--- src/rtl/control_seq_pkg.sv ---
// Shared types and constants for the WF8 control sequencer and its opcode decoder.
package control_seq_pkg;

   typedef enum logic [2:0] {
      CS_IDLE   = 3'd0,
      CS_FETCH  = 3'd1,
      CS_DECODE = 3'd2,
      CS_EXEC   = 3'd3,
      CS_MEM    = 3'd4,
      CS_WB     = 3'd5,
      CS_FAULT  = 3'd6
   } cs_state_t;

   localparam int ALU_MODE_COUNT = 7;

   localparam logic [ALU_MODE_COUNT-1:0] ALU_MODE_ADD      = 7'b000_0001;
   localparam logic [ALU_MODE_COUNT-1:0] ALU_MODE_SHIFT    = 7'b000_0010;
   localparam logic [ALU_MODE_COUNT-1:0] ALU_MODE_NOT      = 7'b000_0100;
   localparam logic [ALU_MODE_COUNT-1:0] ALU_MODE_AND      = 7'b000_1000;
   localparam logic [ALU_MODE_COUNT-1:0] ALU_MODE_OR       = 7'b001_0000;
   localparam logic [ALU_MODE_COUNT-1:0] ALU_MODE_XOR      = 7'b010_0000;
   localparam logic [ALU_MODE_COUNT-1:0] ALU_MODE_BYPASS_A = 7'b100_0000;

   // Opcode classes are opcode[4:1]; bit 0 only distinguishes variants.
   localparam logic [3:0] OPC_ADD    = 4'b0000;
   localparam logic [3:0] OPC_ADDI   = 4'b0001;
   localparam logic [3:0] OPC_SH     = 4'b0010;
   localparam logic [3:0] OPC_SHI    = 4'b0011;
   localparam logic [3:0] OPC_NOT    = 4'b0100;
   localparam logic [3:0] OPC_AND    = 4'b0101;
   localparam logic [3:0] OPC_OR     = 4'b0110;
   localparam logic [3:0] OPC_XOR    = 4'b0111;
   localparam logic [3:0] OPC_CPY    = 4'b1000;
   localparam logic [3:0] OPC_LB     = 4'b1001;
   localparam logic [3:0] OPC_SB     = 4'b1010;
   localparam logic [3:0] OPC_JMPADR = 4'b1011;
   localparam logic [3:0] OPC_JMPI   = 4'b1100;
   localparam logic [3:0] OPC_BRL    = 4'b1101;
   localparam logic [3:0] OPC_BRE    = 4'b1110;

   localparam int CTRL_MEM_TIMEOUT = 15;

   typedef struct packed {
      logic [ALU_MODE_COUNT-1:0] alu_mode;
      logic                      rd;
      logic                      wr;
      logic                      a_sel;
      logic                      b_sel;
      logic                      is_mem;
      logic                      is_store;
      logic                      is_jump;
      logic                      is_branch;
      logic                      illegal;
   } dec_t;

endpackage

--- src/rtl/control_dec.sv ---
// Combinational opcode classifier: maps the 5-bit opcode onto datapath controls
// and instruction-class flags used by the sequencer.
module control_dec
   import control_seq_pkg::*;
(
   input  logic [4:0] opcode,
   output dec_t       ctl
);

   always_comb begin
      ctl          = '0;
      ctl.alu_mode = ALU_MODE_ADD;
      case (opcode[4:1])
         OPC_ADD:    begin ctl.rd = 1'b1; ctl.wr = 1'b1; end
         OPC_ADDI:   begin ctl.wr = 1'b1; ctl.b_sel = 1'b1; end
         OPC_SH:     begin ctl.alu_mode = ALU_MODE_SHIFT; ctl.rd = 1'b1; ctl.wr = 1'b1; end
         OPC_SHI:    begin ctl.alu_mode = ALU_MODE_SHIFT; ctl.wr = 1'b1; ctl.b_sel = 1'b1; end
         OPC_NOT:    begin ctl.alu_mode = ALU_MODE_NOT; ctl.wr = 1'b1; end
         OPC_AND:    begin ctl.alu_mode = ALU_MODE_AND; ctl.rd = 1'b1; ctl.wr = 1'b1; end
         OPC_OR:     begin ctl.alu_mode = ALU_MODE_OR;  ctl.rd = 1'b1; ctl.wr = 1'b1; end
         OPC_XOR:    begin ctl.alu_mode = ALU_MODE_XOR; ctl.rd = 1'b1; ctl.wr = 1'b1; end
         OPC_CPY: begin
            // op[0] selects cpypc: copy the PC instead of reg_b.
            ctl.alu_mode = ALU_MODE_BYPASS_A;
            ctl.wr       = 1'b1;
            ctl.rd       = ~opcode[0];
            ctl.a_sel    = opcode[0];
         end
         OPC_LB:     begin ctl.alu_mode = ALU_MODE_BYPASS_A; ctl.wr = 1'b1; ctl.is_mem = 1'b1; end
         OPC_SB: begin
            ctl.alu_mode = ALU_MODE_BYPASS_A;
            ctl.rd       = 1'b1;
            ctl.is_mem   = 1'b1;
            ctl.is_store = 1'b1;
         end
         OPC_JMPADR: begin ctl.alu_mode = ALU_MODE_BYPASS_A; ctl.rd = 1'b1; ctl.is_jump = 1'b1; end
         OPC_JMPI:   begin ctl.a_sel = 1'b1; ctl.b_sel = 1'b1; ctl.is_jump = 1'b1; end
         OPC_BRL,
         OPC_BRE:    begin ctl.a_sel = 1'b1; ctl.b_sel = 1'b1; ctl.is_branch = 1'b1; end
         default:    ctl.illegal = 1'b1;
      endcase
   end

endmodule

--- src/rtl/control_seq.sv ---
// Multi-cycle WF8 control sequencer: instruction register, memory handshakes
// with a timeout watchdog, and per-phase datapath/PC control.
//
// state     | meaning
// ----------+-----------------------------------------------------------
// CS_IDLE   | stopped; leaves when run=1
// CS_FETCH  | imem_req high, waiting for imem_ready (watchdog running)
// CS_DECODE | classify ir; illegal opcode faults
// CS_EXEC   | datapath settles; lb/sb go to MEM
// CS_MEM    | dmem_req high, waiting for dmem_ready (watchdog running)
// CS_WB     | register write, PC update, retire; run picks FETCH or IDLE
// CS_FAULT  | sticky fault until reset
module control_seq
   import control_seq_pkg::*;
#(
   parameter int INSTR_W     = 8,
   parameter int MEM_TIMEOUT = CTRL_MEM_TIMEOUT,
   parameter int TMO_W       = 4
) (
   input  logic                      clk,
   input  logic                      rst_n,
   input  logic                      run,
   output logic                      imem_req,
   input  logic                      imem_ready,
   input  logic [INSTR_W-1:0]        imem_rdata,
   output logic                      dmem_req,
   output logic                      dmem_we,
   input  logic                      dmem_ready,
   input  logic                      branch_cond,
   output logic [4:0]                ir_opcode,
   output logic [INSTR_W-6:0]        ir_reg,
   output logic [ALU_MODE_COUNT-1:0] alu_mode,
   output logic                      alu_a_sel,
   output logic                      alu_b_sel,
   output logic                      reg_b_read_en,
   output logic                      reg_b_write_en,
   output logic                      pc_inc,
   output logic                      pc_load,
   output logic                      retire,
   output logic                      fault
);

   cs_state_t          state, state_nxt;
   logic [INSTR_W-1:0] ir;
   logic               ir_load;
   logic [TMO_W-1:0]   tmo_cnt, tmo_nxt;
   logic               tmo_hit;
   logic               dp_active;
   dec_t               ctl;

   control_dec u_dec (
      .opcode (ir[INSTR_W-1 -: 5]),
      .ctl    (ctl)
   );

   assign ir_opcode = ir[INSTR_W-1 -: 5];
   assign ir_reg    = ir[INSTR_W-6:0];

   // The count equals the number of waiting cycles already spent, so the
   // MEM_TIMEOUT-th cycle is the last one on which ready is still accepted.
   assign tmo_hit   = (tmo_cnt == TMO_W'(MEM_TIMEOUT - 1));
   assign dp_active = (state == CS_DECODE) || (state == CS_EXEC) ||
                      (state == CS_MEM)    || (state == CS_WB);

   always_ff @(posedge clk or negedge rst_n) begin
      if (!rst_n) begin
         state   <= CS_IDLE;
         ir      <= '0;
         tmo_cnt <= '0;
      end else begin
         state   <= state_nxt;
         tmo_cnt <= tmo_nxt;
         if (ir_load) ir <= imem_rdata;
      end
   end

   always_comb begin
      state_nxt      = state;
      tmo_nxt        = tmo_cnt;
      ir_load        = 1'b0;
      imem_req       = 1'b0;
      dmem_req       = 1'b0;
      dmem_we        = 1'b0;
      reg_b_write_en = 1'b0;
      pc_inc         = 1'b0;
      pc_load        = 1'b0;
      retire         = 1'b0;
      fault          = 1'b0;
      alu_mode       = dp_active ? ctl.alu_mode : ALU_MODE_ADD;
      alu_a_sel      = dp_active & ctl.a_sel;
      alu_b_sel      = dp_active & ctl.b_sel;
      reg_b_read_en  = dp_active & ctl.rd;

      case (state)
         CS_IDLE: begin
            if (run) begin
               state_nxt = CS_FETCH;
               tmo_nxt   = '0;
            end
         end
         CS_FETCH: begin
            imem_req = 1'b1;
            if (imem_ready) begin
               ir_load   = 1'b1;
               state_nxt = CS_DECODE;
            end else if (tmo_hit) begin
               state_nxt = CS_FAULT;
            end else begin
               tmo_nxt = tmo_cnt + TMO_W'(1);
            end
         end
         CS_DECODE: state_nxt = ctl.illegal ? CS_FAULT : CS_EXEC;
         CS_EXEC: begin
            if (ctl.is_mem) begin
               state_nxt = CS_MEM;
               tmo_nxt   = '0;
            end else begin
               state_nxt = CS_WB;
            end
         end
         CS_MEM: begin
            dmem_req = 1'b1;
            dmem_we  = ctl.is_store;
            if (dmem_ready) begin
               state_nxt = CS_WB;
            end else if (tmo_hit) begin
               state_nxt = CS_FAULT;
            end else begin
               tmo_nxt = tmo_cnt + TMO_W'(1);
            end
         end
         CS_WB: begin
            retire         = 1'b1;
            reg_b_write_en = ctl.wr;
            pc_load        = ctl.is_jump | (ctl.is_branch & branch_cond);
            pc_inc         = ~pc_load;
            if (run) begin
               state_nxt = CS_FETCH;
               tmo_nxt   = '0;
            end else begin
               state_nxt = CS_IDLE;
            end
         end
         CS_FAULT: fault = 1'b1;
         default:  state_nxt = CS_FAULT;
      endcase
   end

endmodule

--- config.mk ---
export PLATFORM = asap7
export DESIGN_NAME = control_seq
export DESIGN_NICKNAME = d
export VERILOG_FILES = /design/src/rtl/control_seq_pkg.sv /design/src/rtl/control_dec.sv /design/src/rtl/control_seq.sv
export SDC_FILE = /design/constraint.sdc
export NUM_CORES = 1
export LEC_CHECK = 0
export BUFFER_PORTS_ARGS = -buffer_cell BUFx2_ASAP7_75t_R
export CAP_MARGIN = 20
export CORE_MARGIN = 0.75
export CORE_UTILIZATION = 46
export CORNER = BC
export DETAILED_ROUTE_END_ITERATION = 10
export HOLD_SLACK_MARGIN = 8.0
export PLACE_DENSITY = 0.72
export SLEW_MARGIN = 20
export SYNTH_ARGS = -nofsm -noshare
export SYNTH_HDL_FRONTEND = slang
export SYNTH_HIERARCHICAL = 1
export SYNTH_MINIMUM_KEEP_SIZE = 0
export SYNTH_SLANG_ARGS = --single-unit
--- constraint.sdc ---
# times in ps, capacitances in fF
create_clock -name clk -period 260 [get_ports clk]
set_input_delay 78 -clock clk [delete_from_list [all_inputs] [get_ports clk]]
set_output_delay 78 -clock clk [all_outputs]
set_load 2 [all_outputs]
==> results of run 1 <==
-- final cells by class --
class	count	area (sq um)
Clock buffer	4	0.452
Fill cell	208	14.8
Inverter	25	1.31
Multi-Input combinational cell	105	11.2
Sequential cell	15	5.69
Tap cell	46	1.34
Tie cell	15	0.656
Timing Repair Buffer	54	4.53
-- power by group --
part / switching [uW] / total, uW / internal [uW]
Combinational: 303 / 615 / 311
Sequential: 21.6 / 149 / 128
Clock: 29.5 / 70.9 / 41.4
-- routing by layer --
layer  global-route usage [%]  part of all wire, %
M2                       16.9                   34
M3                       16.5                   52
M4                       1.72                  9.7
M5                       2.69                  3.7
M6                          0                    0
M7                          0                    0
-- stage by stage --
stage / setup WS [ps] / cells / instance area [sq um]
after floorplan: 28.8 / 168 / 19.8
after global placement: 13.7 / 253 / 23.6
after detailed placement: 11.6 / 253 / 23.6
after CTS: -7.92 / 259 / 24.5
after global routing: -14.8 / 264 / 25.2
final: -8.26 / 264 / 25.2
-- synth_stat cells --
cell type    count
INVx3            1
XOR2x2           1
OR4x2            1
AO21x1          14
AND5x1           1
AO32x1           1
AOI211x1         1
INVx5            1
INVx2            1
AO221x1          1
AOI221x1         1
OR4x1            2
AND4x1           1
NOR3x2           1
AND2x4           2
AOI21x1          2
BUFx2            3
AO22x2           1
AND3x2           3
AO22x1           2
TIEHIx1          1
BUFx6f           2
AND3x1          11
OR2x2            2
NAND2x1          3
AO31x2           1
XOR2x1           1
INVx1           21
NAND3x1          2
NOR2x2           1
NAND2x2          1
BUFx3            1
OAI21x1          1
OA21x2           4
DFFASRHQNx1     15
AND2x2          26
OA211x2          4
OR3x1            5
BUFx12f          2
AO21x2           1
XNOR2x2          2
INVx4            1
NOR2x1           4
AND4x2           1
-- worst paths after layout --
check / endpoint / slack, ps
min: state[0] / 48
min reg2reg: tmo_cnt[3] / 54
min in group clk: tmo_cnt[3] / 54
max reg2reg: tmo_cnt[2] / 40
max: pc_inc / -8
max in group asynchronous: state[1] / 199
-- kinds of logic after synthesis --
kind of cell | Yosys count | synth area share, %
and+or+nand+nor | 67 | 34.5
DFF | 15 | 29.6
other | 1 | 0.228
xor gates and xnor gates | 4 | 3.42
AOI/OAI and AO/OA | 34 | 20.0
buffers and inverters | 33 | 12.3
-- timing repair --
item                                    in CTS  in global routing
endpoints found under the hold margin        0                  0
cloned                                       0                  1
gates resized for setup                      8                 11
endpoints found under the setup margin       5                  6
pin swaps                                    2                  3
setup buffers                                2                  4
==> impl_metrics.py, run 1 <==
metrics = {
    "outcome": {
        "outcome": "finished, violations left",
        "failed_checks": "negative setup slack",
    },
    "global_route": {
        "grt_max_degree": 16,
        "grt_pass1_vias": 1450,
        "grt_overflow": 0,
        "grt_pass1_wl_um": 613,
        "grtUsageTotal_pct": 7.81,
    },
    "clock_tree": {
        "htreeDepth": 1,
        "clk_pin_slew_ps": 20,
        "cts_tree": "done",
        "clock-sinks": 15,
        "cts_made_buffers": 3,
        "ctsHoldBuffers": 0,
        "cts-root-buf": "BUFx2",
        "clock_latency_ps": 32,
        "cts_buffer_depth": 2,
    },
    "power_and_ir_drop": {
        "peakVddDrop_uv": 8690,
        "leakagePower_uw": 0.0149,
        "p_per_area_mw_per_mm2": 33200,
        "total_power_uw": 835,
    },
    "logic_synthesis": {
        "synth_top_area_share_pct": 29.6,
        "yosysSeqAreaShare_pct": 29.6,
        "syn_inst": 154,
        "syn_area_per_cell_sq_um": 0.125,
        "ys_types": 44,
        "syn_area_sq_um": 19.2,
        "synth_warnings": 33,
        "synth.area.top_cells": "DFFASRHQNx1 30%, AND2x2 12%, AO21x1 6.4%",
        "ys_ff_latch": 15,
        "synth_top_area_cell": "DFFASRHQNx1",
    },
    "critical_path": {
        "reg2regPathDepth": 5,
        "critPathSlowestCell": "DFFASRHQNx1",
        "cp_data_required_time_ps": 182,
        "end_kind": "output port",
        "crit_type": "register to output port",
        "cp-start-kind": "register",
        "startpoint": "ir[4]",
        "path_depth": 8,
        "path_buf_inv": 3,
        "worstReg2RegStart": "state[1]",
        "crit_path_max_incr_delay_ps": 47,
        "critPathTopFamily": "flip-flops",
        "crit_path_max_fanout": 6,
        "cp.arrival_ps": 190,
        "path_cells": "INVx3 > NOR2x2 > AND2x4 > OA21x2 > AO21x1 > INVx1 > AND2x2 > BUFx3",
    },
    "sta": {
        "drv_slew": 0,
        "tightest_slew_ps": 53.9,
        "finalWorstSetupSlack_ps": -8.26,
        "finalHoldViolations": 0,
        "timing.hold.ws_ps": 48.3,
        "rsz0062_at_grt": "true",
        "setup_viol": 3,
        "skew_ps": 2.58,
        "finalCritPeriodShare_pct": 103,
        "timing.fmax_mhz": 3730,
        "relSlewSlack_pct": 83.1,
        "setup_tns_ps": -11.6,
        "finalCriticalPeriod_ps": 268,
    },
    "floorplan": {
        "core_sq_um": 39.9,
        "die_x_um": 7.96,
        "dieArea_sq_um": 63.4,
        "die_h_um": 7.96,
        "rows": 23,
        "io_pins": 40,
        "initial_utilization_pct": 48.1,
    },
    "detailed_routing": {
        "drc_errors": 0,
        "route.layer.m2.wl_um": 131,
        "drt.antenna.violating_nets": 0,
        "drt-pass1-iter-count": 4,
        "drt-total-wl_um": 381,
        "route.m4.wl_um": 37,
        "vias": 1509,
        "dr.first_iter.drc_count": 42,
        "vias_per_cell": 5.72,
        "m3WireLength_um": 197,
        "wire_per_inst_um": 1.44,
    },
    "cells_and_area": {
        "largest_reg_flops": 8,
        "synthToLayoutAreaGrowth_pct": 31.0,
        "utilization_pct": 63.0,
        "layout-drive-gt1-share_pct": 53.7,
        "n_antenna_cell": 0,
        "final_common_cell": "BUFx2",
        "layout_common_cells": "36 x BUFx2, 25 x AND2x2, 18 x INVx1",
        "nNetsFinal": 233,
    },
    "worst_hold_path": {
        "hold_class": "input port to asynchronous set/reset pin",
    },
    "job": {
        "cap_violations": 0,
    },
    "placed_design": {
        "dpl.hpwl_um": 300,
        "io_buffers": 39,
        "gp_congestion": 0.492,
    },
}
Power figures use the tool's default switching activity.
==> run 2, diff against run 1 <==
--- a/config.mk
+++ b/config.mk
@@ -7,12 +7,14 @@
 export LEC_CHECK = 0
 export BUFFER_PORTS_ARGS = -buffer_cell BUFx2_ASAP7_75t_R
 export CAP_MARGIN = 20
+export CELL_PAD_IN_SITES_DETAIL_PLACEMENT = 1
+export CELL_PAD_IN_SITES_GLOBAL_PLACEMENT = 1
 export CORE_MARGIN = 0.75
-export CORE_UTILIZATION = 46
+export CORE_UTILIZATION = 41
 export CORNER = BC
 export DETAILED_ROUTE_END_ITERATION = 10
 export HOLD_SLACK_MARGIN = 8.0
-export PLACE_DENSITY = 0.72
+export PLACE_DENSITY_LB_ADDON = 0.1
 export SLEW_MARGIN = 20
 export SYNTH_ARGS = -nofsm -noshare
 export SYNTH_HDL_FRONTEND = slang
==> run 2 against run 1 <==
Compared with the run above:
- the flow still finishes with violations (negative setup slack)
- critical path depth is the same
- sequential share of layout area grew 0.17 points
- clock skew shrank 0.31 ps
- first-iteration DRC count shrank 90%
- maximum frequency grew 1.3%
- combinational power shrank 1%
- critical path type unchanged
- largest power group unchanged
==> impl_metrics.py, run 2 (synthesis gave the netlist of run 1 again) <==
metrics = {
    "outcome": {
        "outcome": "finished, violations left",
        "failed_checks": "negative setup slack",
    },
    "global_route": {
        "grt_pass1_wl_um": 705,
        "grt_max_degree": 16,
        "grtUsageTotal_pct": 7.85,
        "grt_overflow": 0,
        "grt_pass1_vias": 1601,
    },
    "clock_tree": {
        "cts-root-buf": "BUFx2",
        "htreeDepth": 1,
        "cts_tree": "done",
        "cts_made_buffers": 3,
        "clock_latency_ps": 31,
        "clk_pin_slew_ps": 20,
        "cts_buffer_depth": 2,
        "clock-sinks": 15,
    },
    "cells_and_area": {
        "nNetsFinal": 232,
        "n_antenna_cell": 0,
        "multiInputGateArea_sq_um": 11.3,
        "num-fill-cells": 371,
        "final_common_cell": "BUFx2",
        "layout_common_cells": "39 x BUFx2, 25 x AND2x2, 17 x INVx1",
        "layout-drive-gt1-share_pct": 53.9,
        "ff_latch_area_sq_um": 5.69,
        "synthToLayoutAreaGrowth_pct": 30.0,
        "final_area_sq_um": 25.0,
        "largest_reg_flops": 8,
    },
    "job": {
        "cap_violations": 0,
    },
    "detailed_routing": {
        "vias_per_cell": 5.80,
        "drt-total-wl_um": 424,
        "drc_errors": 0,
        "drt-pass1-iter-count": 2,
        "vias": 1549,
        "drt.antenna.violating_nets": 0,
        "wire_per_inst_um": 1.59,
        "dr.first_iter.drc_count": 4,
    },
    "power_and_ir_drop": {
        "p_per_area_mw_per_mm2": 32400,
        "peakVddDrop_uv": 4720,
        "total_power_uw": 808,
        "leakagePower_uw": 0.0145,
    },
    "critical_path": {
        "cp-start-kind": "register",
        "cp_data_required_time_ps": 182,
        "r2r_slack_ps": 39,
        "cp.arrival_ps": 187,
        "crit_type": "register to output port",
        "end_kind": "output port",
        "crit_path_max_fanout": 5,
    },
    "placed_design": {
        "dp_slack_ps": 10.5,
        "dpl.hpwl_um": 333,
        "io_buffers": 39,
        "place_area_sq_um": 23.8,
        "gp_congestion": 0.530,
    },
    "floorplan": {
        "die_x_um": 8.34,
        "initial_utilization_pct": 41.8,
        "die_h_um": 8.34,
        "io_pins": 40,
        "rows": 25,
        "dieArea_sq_um": 69.6,
        "core_sq_um": 45.9,
    },
    "sta": {
        "setup_tns_ps": -4.89,
        "finalHoldViolations": 0,
        "finalCritPeriodShare_pct": 102,
        "relSlewSlack_pct": 82.7,
        "finalWorstSetupSlack_ps": -4.89,
        "drv_slew": 0,
        "timing.hold.ws_ps": 49.4,
        "rsz0062_at_grt": "true",
        "finalCriticalPeriod_ps": 265,
        "skew_ps": 2.27,
        "tightest_slew_ps": 55.2,
        "setup_viol": 1,
        "timing.fmax_mhz": 3780,
    },
    "worst_hold_path": {
        "hold_class": "input port to asynchronous set/reset pin",
    },
}
-- run 2: changes by cell type in the layout (fill, tap and decap cells not counted), sizes merged --
cell / before / now
BUF: 58 / 57
-- run 2: worst paths after layout --
check	from	end	cells after the start
setup reg to reg	ir[5]	tmo_cnt[2]	7
hold reg to reg	tmo_cnt[3]	tmo_cnt[3]	2
max in group asynchronous	rst_n	ir[2]	1
hold / removal	rst_n	state[0]	1
min in group clk	tmo_cnt[3]	tmo_cnt[3]	2
setup / recovery	ir[4]	pc_inc	8
-- run 2: layout make-up --
cell class,count,area share (%)
sequential,15,22.8
timing repair buffer,53,17.0
multi-input combinational,105,45.2
tie,15,2.63
inverter,25,5.43
clock buffer,4,1.17
tap,50,5.84
-- run 2: per-layer routing --
| layer | up-vias | wire length [um] | track usage (%) |
|---|---|---|---|
| M6 | 0 | 0 | 0 |
| M5 | 0 | 13 | 2.04 |
| M3 | 72 | 216 | 16.8 |
| M4 | 20 | 33 | 2.91 |
| M7 | - | 0 | 0 |
| M1 | 620 | - | - |
| M2 | 837 | 160 | 16.1 |
-- run 2: worst max-delay path, cell delays in order, from the launching register on --
cell	delay, ps
DFFASRHQNx1	47
INVx3	15
NOR2x2	12
AND2x4	14
OA21x2	16
AO21x1	17
INVx1	7
AND2x2	14
BUFx3	13
-- run 2: what timing repair did --
item / CTS / global route
gates resized for setup: 8 / 10
endpoints found under the setup margin: 11 / 10
pin swaps: 2 / 1
setup buffers: 2 / 3
hold buffers: 0 / 0
-- run 2: where the power goes --
group	switching [uW]	internal [uW]	total, uW
sequential	23.0	128	151
clock	27.9	20.5	48.4
combinational	306	303	609
-- run 2: metrics by stage --
stage | cells | util (%)
6_report | 267 | 54.3
5_1_grt | 267 | 54.3
2_1_floorplan | 168 | -
3_5_place_dp | 258 | 51.8
4_1_cts | 264 | 53.0
3_3_place_gp | 258 | 51.8
